## src/rtl/q6_fsm_pkg.sv

```systemverilog
// Q6 six-state machine: state codes, one-hot bit indices and shared transition/output functions.
package q6_fsm_pkg;

  typedef enum logic [2:0] {
    ST_A = 3'd0,
    ST_B = 3'd1,
    ST_C = 3'd2,
    ST_D = 3'd3,
    ST_E = 3'd4,
    ST_F = 3'd5
  } q6_state_e;

  // One-hot bit index equals the binary code.
  localparam int OH_A = 0;
  localparam int OH_B = 1;
  localparam int OH_C = 2;
  localparam int OH_D = 3;
  localparam int OH_E = 4;
  localparam int OH_F = 5;
  localparam int OH_W = 6;

  function automatic logic [2:0] q6_next(input logic [2:0] s, input logic w);
    case (s)
      ST_A:    q6_next = w ? ST_A : ST_B;
      ST_B:    q6_next = w ? ST_D : ST_C;
      ST_C:    q6_next = w ? ST_D : ST_E;
      ST_D:    q6_next = w ? ST_A : ST_F;
      ST_E:    q6_next = w ? ST_D : ST_E;
      ST_F:    q6_next = w ? ST_D : ST_C;
      default: q6_next = ST_A;
    endcase
  endfunction

  function automatic logic q6_z(input logic [2:0] s);
    return (s == ST_E) || (s == ST_F);
  endfunction

endpackage

```

## src/rtl/q6_fsm_lane.sv

```systemverilog
// One Q6 lane: state register (binary or one-hot), registered z, next-state bit-1 view,
// and a saturating counter of entries into F.
module q6_fsm_lane
  import q6_fsm_pkg::*;
#(
  parameter int ONEHOT = 0,
  parameter int CNT_W  = 8
) (
  input  logic             clk,
  input  logic             resetn,
  input  logic             en,
  input  logic             w,
  input  logic             clr_cnt,
  output logic [2:0]       state,
  output logic             z,
  output logic             y2_next,
  output logic [CNT_W-1:0] f_count,
  output logic             f_sat
);

  logic [2:0]       w_cur;
  logic             w_legal;
  logic [2:0]       w_nxt;
  logic             w_inc;
  logic [CNT_W-1:0] w_cnt_p1;
  logic             r_z;
  logic [CNT_W-1:0] r_cnt;
  logic             r_sat;

  generate
    if (ONEHOT != 0) begin : g_oh
      logic [OH_W-1:0] r_oh;

      always_comb begin
        w_legal = 1'b1;
        w_cur   = ST_A;
        case (r_oh)
          6'b000001: w_cur = ST_A;
          6'b000010: w_cur = ST_B;
          6'b000100: w_cur = ST_C;
          6'b001000: w_cur = ST_D;
          6'b010000: w_cur = ST_E;
          6'b100000: w_cur = ST_F;
          default:   w_legal = 1'b0;
        endcase
      end

      always_ff @(posedge clk or negedge resetn) begin
        if (!resetn) begin
          r_oh <= OH_W'(1) << OH_A;
          r_z  <= 1'b0;
        end else if (en) begin
          r_oh <= OH_W'(1) << w_nxt;
          r_z  <= q6_z(w_nxt);
        end
      end
    end else begin : g_bin
      q6_state_e r_bin;

      always_comb begin
        w_legal = (r_bin <= ST_F);
        w_cur   = w_legal ? r_bin : ST_A;
      end

      always_ff @(posedge clk or negedge resetn) begin
        if (!resetn) begin
          r_bin <= ST_A;
          r_z   <= 1'b0;
        end else if (en) begin
          r_bin <= q6_state_e'(w_nxt);
          r_z   <= q6_z(w_nxt);
        end
      end
    end
  endgenerate

  // Illegal patterns recover to A, which also makes their y2_next view 0.
  assign w_nxt    = w_legal ? q6_next(w_cur, w) : ST_A;
  assign w_inc    = en && (w_nxt == ST_F) && (w_cur != ST_F);
  assign w_cnt_p1 = r_cnt + CNT_W'(1);

  always_ff @(posedge clk or negedge resetn) begin
    if (!resetn) begin
      r_cnt <= '0;
      r_sat <= 1'b0;
    end else if (clr_cnt) begin
      r_cnt <= '0;
      r_sat <= 1'b0;
    end else if (w_inc && !r_sat) begin
      r_cnt <= w_cnt_p1;
      r_sat <= &w_cnt_p1;
    end
  end

  assign state   = w_cur;
  assign z       = r_z & w_legal;
  assign y2_next = w_nxt[1];
  assign f_count = r_cnt;
  assign f_sat   = r_sat;

endmodule

```

## src/rtl/q6_fsm_array.sv

```systemverilog
// CHANNELS independent Q6 lanes sharing one clock, reset and counter clear.
module q6_fsm_array
  import q6_fsm_pkg::*;
#(
  parameter int CHANNELS = 4,
  parameter int ONEHOT   = 0,
  parameter int CNT_W    = 8
) (
  input  logic                      clk,
  input  logic                      resetn,
  input  logic [CHANNELS-1:0]       en,
  input  logic [CHANNELS-1:0]       w,
  input  logic                      clr_cnt,
  output logic [3*CHANNELS-1:0]     state,
  output logic [CHANNELS-1:0]       z,
  output logic [CHANNELS-1:0]       y2_next,
  output logic [CNT_W*CHANNELS-1:0] f_count,
  output logic [CHANNELS-1:0]       f_sat
);

  genvar i;
  generate
    for (i = 0; i < CHANNELS; i++) begin : g_lane
      q6_fsm_lane #(
        .ONEHOT (ONEHOT),
        .CNT_W  (CNT_W)
      ) u_lane (
        .clk     (clk),
        .resetn  (resetn),
        .en      (en[i]),
        .w       (w[i]),
        .clr_cnt (clr_cnt),
        .state   (state[3*i +: 3]),
        .z       (z[i]),
        .y2_next (y2_next[i]),
        .f_count (f_count[CNT_W*i +: CNT_W]),
        .f_sat   (f_sat[i])
      );
    end
  endgenerate

endmodule

```

## config.mk

```make
export PLATFORM = ihp-sg13g2
export DESIGN_NAME = q6_fsm_array
export DESIGN_NICKNAME = d
export VERILOG_FILES = /design/src/rtl/q6_fsm_pkg.sv /design/src/rtl/q6_fsm_lane.sv /design/src/rtl/q6_fsm_array.sv
export SDC_FILE = /design/constraint.sdc
export NUM_CORES = 1
export LEC_CHECK = 0
export BUFFER_PORTS_ARGS = -buffer_cell sg13g2_buf_4
export CORE_ASPECT_RATIO = 1.5
export CORE_MARGIN = 24
export CORE_UTILIZATION = 28
export DETAILED_ROUTE_END_ITERATION = 12
export PLACE_DENSITY = 0.51
export SYNTH_ARGS = -nofsm -noshare
export SYNTH_HDL_FRONTEND = slang
export SYNTH_SLANG_ARGS = --single-unit
```

## constraint.sdc

```tcl
create_clock -name clk -period 1.1 [get_ports clk]
set_input_delay 0.11 -clock clk [delete_from_list [all_inputs] [get_ports clk]]
set_output_delay 0.11 -clock clk [all_outputs]
set_load 0.02 [all_outputs]
```

==> impl_metrics.csv, run 1 <==
group,metric,value,unit
detailed_routing,postRouteAntennaNets,0,
worst_setup_path,r2r_slack,100,ps
timing,finalClockSkew,1.73,ps
detailed_routing,wl,10900,um
timing,tns,0,ps
placed_design,gp_congestion,0.491,
timing,min_period_over_period,0.924,
die,die_width,158,um
detailed_routing,drtPass1Iterations,4,
hold_path,min_from,"clr_cnt",
die,std_cell_rows,42,
synth,synth_top_cell_area_share,0.463,
clock_tree,cts_made_buffers,9,
placed_design,dp_cells,419,
power,leakagePower,722,nW
placed_design,dpl.hpwl,8770,um
clock_tree,cts_hold_buf,0,
die,nWellTaps,0,
finish,drive_above_1_share,0.215,
clock_tree,cts_tree,"built",
finish,fillCellCount,1143,
worst_setup_path,arrival,910,ps
finish,antenna-diode-count,0,
synth,synth.area.mux_share,0.0429,
power,power_per_cell_area,846,mW/mm2
power,pwr-share-seq,0.506,
detailed_routing,drc,0,
synth,avgSynthCellArea,15.6,um2
synth,synth.most_common_cell,"dfrbpq_1",
synth,synthFlopType,"dfrbpq_1",
detailed_routing,vias,2450,
global_routing,grt_pass1_vias,2501,
detailed_routing,wl_metal2,6450,um
detailed_routing,routed_via_density,5.72,
synth,ys.warnings.count,1,
die,dieArea,0.0336,mm2
global_routing,grt_pass1_wl,16700,um
timing,max-slew-margin-rel,0.889,
timing,drv_fanout,0,
synth,synth_area_leaders,"dfrbpq_1, nor2_1, xnor2_1",
synth,synthCells,325,
synth,synth_comb_area_leader,"simple AND/OR/NAND/NOR gates",
power,sw_frac_of_total,0.266,
detailed_routing,routed.top_layer,"Metal4",
detailed_routing,wl_per_cell,25.4,um
global_routing,grt_max_degree,9,
global_routing,antenna_found_initial,0,
synth,yosysSeqAreaShare,0.463,
placed_design,port_buffers,66,
timing,worst_pin_slew,279,ps
die,pin_count,67,
worst_setup_path,rr_worst_depth,4,
worst_setup_path,critPathLaunch,"g_lane[2].u_lane.g_bin.r_bin[1]",
die,core_area,0.0175,mm2
worst_setup_path,required,990,ps
timing,hold_viol,0,
worst_setup_path,path_class,"reg -> out",
timing,fin_ws,83.7,ps
detailed_routing,wl_metal3,4330,um
finish,final_util,0.368,
placed_design,pre_cts_slack,87.7,ps
clock_tree,clock_sinks,48,
synth,synthSimpleGateAreaFrac,0.281,
flow_run,maxCapViolations,0,
timing,timing.fmax,0.984,GHz
power,p_switching,0.00145,W
clock_tree,clockBufferDepth,2,
timing,fin_crit,1020,ps
synth,syn-cell-area,0.00508,mm2
finish,fin_nets,441,
hold_path,min_to,"g_lane[1].u_lane.f_count[3]",
synth,synth_common_cells,"dfrbpq_1, nor2_1, nand2_1, nor2b_1",
clock_tree,clkTransAtPathRegs,30,ps
synth,synth_compound_area_frac,0.0943,
detailed_routing,metal4_length,80,um
clock_tree,clk_latency,180,ps
power,pwr-share-comb,0.305,
timing,rsz0062_at_grt,"false",
worst_setup_path,crit_path_start_kind,"register",
hold_path,hold_depth,2,
synth,ys_ff_latch,48,
timing,setup_viol,0,
run_status,status,"finished, final reports clean",
synth,synth.net_count,336,
clock_tree,clockRootBuffer,"buf_8",
hold_path,hp-class,"in -> reg",
synth,synth-xor-area-share,0.0515,
power,ir_drop,8.54,mV
power,clkPwrFrac,0.189,
clock_tree,htree_levels,3,
global_routing,grt_overflow,0,
die,initial_core_util,0.291,
worst_setup_path,end_kind,"output pin",
global_routing,track_usage,0.0448,
detailed_routing,first_iter_violations,120,
finish,syn_to_final_growth,26.6,%
finish,seq_area,0.00235,mm2
synth,synth_top_area_cell,"dfrbpq_1",
power,internal_power,0.00399,W
worst_setup_path,worstPathMaxFanout,8,
die,die_h,213,um
worst_setup_path,rr_startpoint,"g_lane[3].u_lane.g_bin.r_bin[0]",
finish,layoutNonFillerInstCount,428,
finish,multi_input_area,0.00240,mm2
worst_setup_path,rr_endpoint,"g_lane[3].u_lane.f_count[7]",
timing,drv_slew,0,
synth,synthDistinctLibCells,33,
-- power groups by stage --
stage	sequential, W	clock [W]	combinational (W)
4_1_cts	0.00275	0.00107	0.00169
5_1_grt	0.00277	0.00113	0.00183
2_1_floorplan	0.00280	0	0.00105
3_5_place_dp	0.00277	0	0.00167
6_report	0.00275	0.00103	0.00166
3_3_place_gp	0.00277	0	0.00167
-- per-stage QoR --
| step | cell area, um2 | power [W] | hold WS (ps) |
|---|---|---|---|
| 2_1_floorplan | 5080 | 0.00385 | 182 |
| 3_3_place_gp | 6200 | 0.00444 | 284 |
| 3_5_place_dp | 6200 | 0.00444 | 284 |
| 4_1_cts | 6410 | 0.00551 | 85.1 |
| 5_1_grt | 6430 | 0.00574 | 84.0 |
| 6_report | 6430 | 0.00544 | 98.8 |
-- timing repair --
| action | 4_1_cts | 5_1_grt |
|---|---|---|
| setup buffers | 0 | 0 |
| pin swaps | 0 | 1 |
| setup endpoints to repair | 1 | 2 |
| resized for setup | 2 | 2 |
-- worst max-delay path, stage by stage (launching register included) --
cell      delay, ps
dfrbpq_1        180
buf_2           120
nor2b_2          60
a21o_1          110
a22oi_1         120
inv_1            60
buf_4            90
-- worst max-delay path by stage --
stage / endpoint
3_5_place_dp: g_lane[3].u_lane.f_count[7]
2_1_floorplan: g_lane[2].u_lane.f_count[4]
3_3_place_gp: g_lane[2].u_lane.f_count[7]
5_1_grt: g_lane[3].u_lane.f_count[7]
4_1_cts: y2_next[2]
6_report: y2_next[2]
-- registers in the layout, summed over array words and instances, names as in the netlist --
signal	flops
g_lane.u_lane.f_sat	4
g_lane.u_lane.g_bin.r_bin	12
g_lane.u_lane.f_count	32
-- final cells by class --
cell class / instances / share of cell area
Inverter: 18 / 0.0155
Timing Repair Buffer: 118 / 0.212
Sequential cell: 48 / 0.366
Multi-Input combinational cell: 235 / 0.374
Clock buffer: 9 / 0.0330
-- logic make-up after synthesis --
kind of cell,Yosys count
AOI/OAI and AO/OA,51
and+or+nand+nor,154
muxes,12
DFF,48
buffers and inverters,42
xor gates and xnor gates,18
-- placed cells by master (no fill, tap or decap), drive strengths merged --
cell type,count
nand3,5
nor2b,25
and3,2
and2,3
a22oi,5
nor3,7
inv,18
nand3b,3
nor2,34
nor4,15
mux2,12
dfrbpq,48
buf,127
nand4,11
xnor2,16
xor2,2
a21oi,22
and4,3
or2,3
a21o,2
o21ai,22
or3,4
nand2,24
nand2b,15
-- routing by layer --
metal   global-route usage  vias up
Metal2               0.121     1070
Metal4                   0        0
Metal1                   -     1358
Metal5                   0        -
Metal3              0.0639       22
Note: power is estimated with default switching activity, not from simulation.
==> run 2, diff against run 1 <==
--- a/config.mk
+++ b/config.mk
@@ -5,12 +5,12 @@
 export SDC_FILE = /design/constraint.sdc
 export NUM_CORES = 1
 export LEC_CHECK = 0
-export BUFFER_PORTS_ARGS = -buffer_cell sg13g2_buf_4
 export CORE_ASPECT_RATIO = 1.5
 export CORE_MARGIN = 24
 export CORE_UTILIZATION = 28
 export DETAILED_ROUTE_END_ITERATION = 12
-export PLACE_DENSITY = 0.51
+export DONT_BUFFER_PORTS = 1
+export PLACE_DENSITY = 0.46
 export SYNTH_ARGS = -nofsm -noshare
 export SYNTH_HDL_FRONTEND = slang
 export SYNTH_SLANG_ARGS = --single-unit
==> constraint.sdc (replaced) <==
create_clock -name clk -period 1.1 [get_ports clk]
set_input_delay 0.055 -clock clk [delete_from_list [all_inputs] [get_ports clk]]
set_output_delay 0.055 -clock clk [all_outputs]
set_load 0.02 [all_outputs]
==> run 2 against run 1 <==
Compared with the run above:
- the run now ends with fanout limit unresolved
- sequential power about the same
- utilization shrank 3.9 points
- hold slack worse by 88 ps
- count of clock-buffer cells in the layout did not move
==> impl_metrics.csv, run 2 (synthesis results as in run 1) <==
group,metric,value,unit
power,leakagePower,750,nW
placed_design,dpl.hpwl,7850,um
power,p_switching,0.00142,W
timing,rsz0062_at_grt,"true",
clock_tree,clockRootBuffer,"buf_8",
timing,drv_fanout,1,
timing,hold_viol,0,
detailed_routing,wl_per_cell,29.7,um
finish,syn_to_final_growth,13.2,%
power,clkPwrFrac,0.200,
hold_path,min_from,"clr_cnt",
die,initial_core_util,0.291,
global_routing,track_usage,0.0463,
finish,mostFrequentLayoutCell,"buf_1",
die,std_cell_rows,42,
global_routing,grt_max_degree,26,
timing,max-slew-margin-rel,0.827,
clock_tree,clockBufferDepth,2,
detailed_routing,wl,11400,um
flow_run,maxCapViolations,0,
finish,antenna-diode-count,0,
detailed_routing,drc,0,
global_routing,gr-usage-metal4,0,
die,die_width,158,um
global_routing,grt_overflow,0,
worst_setup_path,crit_path_start_kind,"register",
run_status,violations,"fanout limit",
timing,min_period_over_period,0.919,
global_routing,top_usage_layer,"Metal2",
placed_design,gp_congestion,0.499,
clock_tree,cts_tree,"built",
run_status,status,"complete, but fails checks",
worst_setup_path,rr_startpoint,"g_lane[3].u_lane.g_bin.r_bin[0]",
die,core_area,0.0175,mm2
finish,drive_above_1_share,0.0597,
placed_design,post_dp_cell_area,0.00524,mm2
power,sw_frac_of_total,0.274,
global_routing,global_route.usage.metal3,0.0722,
clock_tree,clock_sinks,48,
timing,timing.fmax,0.989,GHz
detailed_routing,wl_metal2,6190,um
clock_tree,clk_latency,180,ps
clock_tree,htree_levels,3,
worst_setup_path,arrival,1070,ps
power,internal_power,0.00377,W
power,ir_drop,9.68,mV
worst_setup_path,worstPathMaxFanout,6,
placed_design,dp_cells,356,
global_routing,metal2_usage,0.117,
die,nWellTaps,0,
die,pin_count,67,
detailed_routing,wl_metal3,5110,um
finish,final_cell_mix,"buf_1, dfrbpq_1, nor2_1",
finish,design_area,0.00574,mm2
power,pwr-share-comb,0.270,
timing,drv_slew,0,
timing,finalClockSkew,2.19,ps
timing,setup_viol,0,
placed_design,port_buffers,0,
detailed_routing,drtPass1Iterations,4,
worst_setup_path,required,1160,ps
detailed_routing,metal4_length,135,um
detailed_routing,postRouteAntennaNets,0,
power,power_per_cell_area,904,mW/mm2
detailed_routing,vias,2363,
global_routing,grt_pass1_vias,2356,
timing,fin_crit,1010,ps
global_routing,antenna_found_initial,0,
global_routing,grt_pass1_wl,16900,um
worst_setup_path,critPathLaunch,"g_lane[3].u_lane.g_bin.r_bin[0]",
power,p_total,0.00519,W
detailed_routing,first_iter_violations,142,
die,die_h,213,um
finish,fin_nets,398,
hold_path,hp-class,"in -> reg",
clock_tree,clkTransAtPathRegs,30,ps
worst_setup_path,path_class,"reg -> reg",
clock_tree,cts_made_buffers,9,
die,dieArea,0.0336,mm2
detailed_routing,routed_via_density,6.14,
finish,largest_reg_flops,32,
finish,layoutNonFillerInstCount,385,
power,pwr-share-seq,0.529,
timing,worst_pin_slew,435,ps
worst_setup_path,end_kind,"register",
## run 2: changes by cell type in the layout (fill, tap and decap cells not counted), moves of 3 or more
cell,previous run,this run
buf_1,46,58
buf_2,5,2
buf_4,66,1
dlygate4sd3_1,0,13
## run 2: area by class of cell
type / count / area [um2]
clock buffers: 9 / 212
fillers: 1174 / 11700
inverters: 18 / 102
multi-input cells: 235 / 2390
flip-flops and latches: 48 / 2350
repair buffers: 75 / 689
## run 2: power groups by stage
stage	Clock [W]	Combinational, W	Sequential [W]
final	0.00104	0.00140	0.00275
after global routing	0.00115	0.00157	0.00277
after CTS	0.00108	0.00134	0.00275
after detailed placement	0	0.00128	0.00278
after global placement	0	0.00127	0.00277
after floorplan	0	0.00105	0.00280
## run 2: worst max-delay path, cell delays in order, from the launching register on
cell	delay [ps]
dfrbpq_1	230
nand2b_1	130
nor3_2	200
nand4_1	170
mux2_1	160
## run 2: worst paths after layout
path	end	cells after the start	slack [ps]
setup / recovery	g_lane[3].u_lane.f_count[6]	4	90
min in group asynchronous	g_lane[2].u_lane.f_count[3]	1	410
max in group asynchronous	g_lane[3].u_lane.f_count[1]	1	330
setup reg to reg	g_lane[3].u_lane.f_count[6]	4	90
hold reg to reg	g_lane[0].u_lane.f_sat	2	320
hold / removal	g_lane[0].u_lane.f_sat	2	10
## run 2: what timing repair did
action                     4_1_cts  5_1_grt
setup endpoints to repair        1        7
setup buffers                    0        2
hold buffers                     9        4
resized for setup                1        5
hold endpoints to repair        35        6
## run 2: per-stage QoR
stage          setup TNS (ps)  hold WS (ps)  setup WS [ps]  utilization
6_report                    0          11.1           89.2        0.329
5_1_grt                 -21.0          21.4          -11.1        0.329
4_1_cts                     0          1.53           6.15        0.321
3_5_place_dp                0           137           75.0        0.300
3_3_place_gp                0           138           84.1        0.300
2_1_floorplan               0           127           80.3            -
## run 2: routing by layer
metal / vias up / share of wire
Metal1: 1257 / -
Metal2: 1073 / 0.54
Metal3: 33 / 0.45
Metal4: 0 / 0.012
Metal5: - / 0
==> run 3, diff against run 2 <==
--- a/config.mk
+++ b/config.mk
@@ -10,7 +10,7 @@
 export CORE_UTILIZATION = 28
 export DETAILED_ROUTE_END_ITERATION = 12
 export DONT_BUFFER_PORTS = 1
-export PLACE_DENSITY = 0.46
+export PLACE_DENSITY = 0.48
 export SYNTH_ARGS = -nofsm -noshare
 export SYNTH_HDL_FRONTEND = slang
 export SYNTH_SLANG_ARGS = --single-unit
==> constraint.sdc (replaced) <==
create_clock -name clk -period 0.9 [get_ports clk]
set_input_delay 0.045 -clock clk [delete_from_list [all_inputs] [get_ports clk]]
set_output_delay 0.045 -clock clk [all_outputs]
set_load 0.02 [all_outputs]
==> run 3 against run 2 <==
Compared with the run above:
- the flow finishes with violations (hold timing, fanout limit, setup timing)
- final cell count grew 15%
- clock power grew 35%
- clock skew grew 0.88 ps
==> impl_metrics.csv, run 3 (synthesis results as in run 1) <==
group,metric,value,unit
placed_design,dpl.hpwl,8190,um
detailed_routing,first_iter_violations,108,
timing,whs,-77.0,ps
finish,largest_reg_flops,32,
timing,setup_viol,15,
detailed_routing,wl,12100,um
worst_setup_path,path_class,"reg -> reg",
power,internal_power,0.00518,W
timing,max-slew-margin-rel,0.836,
timing,drv_fanout,1,
power,power_per_cell_area,1090,mW/mm2
worst_setup_path,worstPathMaxFanout,6,
finish,final_util,0.375,
timing,drv_slew,0,
power,p_total,0.00715,W
power,sw_frac_of_total,0.275,
die,initial_core_util,0.291,
placed_design,gp_congestion,0.495,
worst_setup_path,end_kind,"register",
power,clkPwrFrac,0.195,
global_routing,grt_max_degree,47,
timing,fin_crit,945,ps
clock_tree,cts_tree,"built",
power,pwr-share-seq,0.468,
timing,min_period_over_period,1.05,
flow_run,maxCapViolations,0,
run_status,status,"complete, but fails checks",
global_routing,grt_overflow,0,
timing,hold_viol,25,
power,pwr-share-comb,0.336,
detailed_routing,postRouteAntennaNets,0,
timing,worst_pin_slew,412,ps
clock_tree,clkTransAtPathRegs,30,ps
global_routing,grt_pass1_vias,2526,
die,nWellTaps,0,
clock_tree,clk_latency,180,ps
clock_tree,htree_levels,3,
detailed_routing,vias,2539,
timing,timing.fmax,1.06,GHz
finish,mostFrequentLayoutCell,"buf_1",
detailed_routing,drtPass1Iterations,4,
worst_setup_path,arrival,1010,ps
timing,fin_ws,-44.9,ps
finish,drive_above_1_share,0.228,
clock_tree,cts_made_buffers,9,
die,die_h,213,um
die,die_width,158,um
global_routing,grt_pass1_wl,17600,um
finish,fin_nets,449,
timing,rsz0062_at_grt,"true",
detailed_routing,wl_per_cell,27.4,um
global_routing,track_usage,0.0472,
clock_tree,clockRootBuffer,"buf_8",
detailed_routing,drc,0,
die,pin_count,67,
worst_setup_path,rr_startpoint,"g_lane[3].u_lane.g_bin.r_bin[2]",
finish,final_cell_mix,"buf_1, nor2_1, dfrbpq_1",
timing,finalClockSkew,3.08,ps
run_status,violations,"hold timing, fanout limit, setup timing",
power,leakagePower,710,nW
placed_design,port_buffers,0,
clock_tree,clockBufferDepth,2,
die,core_area,0.0175,mm2
global_routing,antenna_found_initial,0,
worst_setup_path,crit_path_start_kind,"register",
finish,syn_to_final_growth,29.0,%
placed_design,pre_cts_slack,-19.9,ps
detailed_routing,routed_via_density,5.73,
power,ir_drop,6.06,mV
hold_path,hp-class,"in -> reg",
clock_tree,clock_sinks,48,
hold_path,min_from,"clr_cnt",
die,dieArea,0.0336,mm2
worst_setup_path,required,960,ps
power,p_switching,0.00197,W
die,std_cell_rows,42,
finish,antenna-diode-count,0,
worst_setup_path,critPathLaunch,"g_lane[3].u_lane.g_bin.r_bin[2]",
-- run 3: cell type report --
| cell class | count | area [um2] |
|---|---|---|
| Inverter | 18 | 112 |
| Sequential cell | 48 | 2380 |
| Fill cell | 1144 | 10900 |
| Timing Repair Buffer | 126 | 1240 |
| Clock buffer | 16 | 263 |
| Multi-Input combinational cell | 235 | 2550 |
-- run 3: worst paths after layout --
check / depth (start not counted) / slack [ps] / to
max: 5 / -40 / g_lane[3].u_lane.f_count[7]
min: 1 / -80 / g_lane[0].u_lane.f_count[7]
max reg2reg: 5 / -40 / g_lane[3].u_lane.f_count[7]
min reg2reg: 2 / 330 / g_lane[0].u_lane.f_count[6]
max in group asynchronous: 3 / 90 / g_lane[2].u_lane.f_count[1]
min in group asynchronous: 1 / 370 / g_lane[3].u_lane.g_bin.r_bin[0]
-- run 3: per-stage QoR --
step | instances | instance area, um2 | TNS, ps
2_1_floorplan | 325 | 5160 | -739
3_3_place_gp | 392 | 5620 | -5.40
3_5_place_dp | 392 | 5620 | -45.9
4_1_cts | 431 | 6220 | -245
5_1_grt | 443 | 6550 | -1590
6_report | 443 | 6550 | -299
-- run 3: critical path, stage by stage (launching register included) --
cell and delay [ps]:
dfrbpq_2 180, nand2b_2 100, buf_2 80, nor3_2 140
nand4_1 160, mux2_1 160
-- run 3: metal layers --
metal	vias to the layer above	global-route usage	routed length, um
Metal5	-	0	0
Metal4	0	0	156
Metal3	39	0.0737	5300
Metal1	1372	-	-
Metal2	1128	0.120	6670
-- run 3: power by group through the flow --
| stage | Clock, W | Sequential, W | Combinational, W |
|---|---|---|---|
| 2_1_floorplan | 0 | 0.00343 | 0.00131 |
| 3_3_place_gp | 0 | 0.00336 | 0.00175 |
| 3_5_place_dp | 0 | 0.00336 | 0.00178 |
| 4_1_cts | 0.00145 | 0.00333 | 0.00207 |
| 5_1_grt | 0.00154 | 0.00337 | 0.00260 |
| 6_report | 0.00140 | 0.00335 | 0.00241 |
-- run 3: timing repair --
item                                   CTS  global route
pin swaps                                9            20
setup endpoints to repair               15            50
cloned                                   0             0
gates resized for setup                 25            37
hold buffers                             8             5
endpoints found under the hold margin   40            26
setup buffers                           15             7
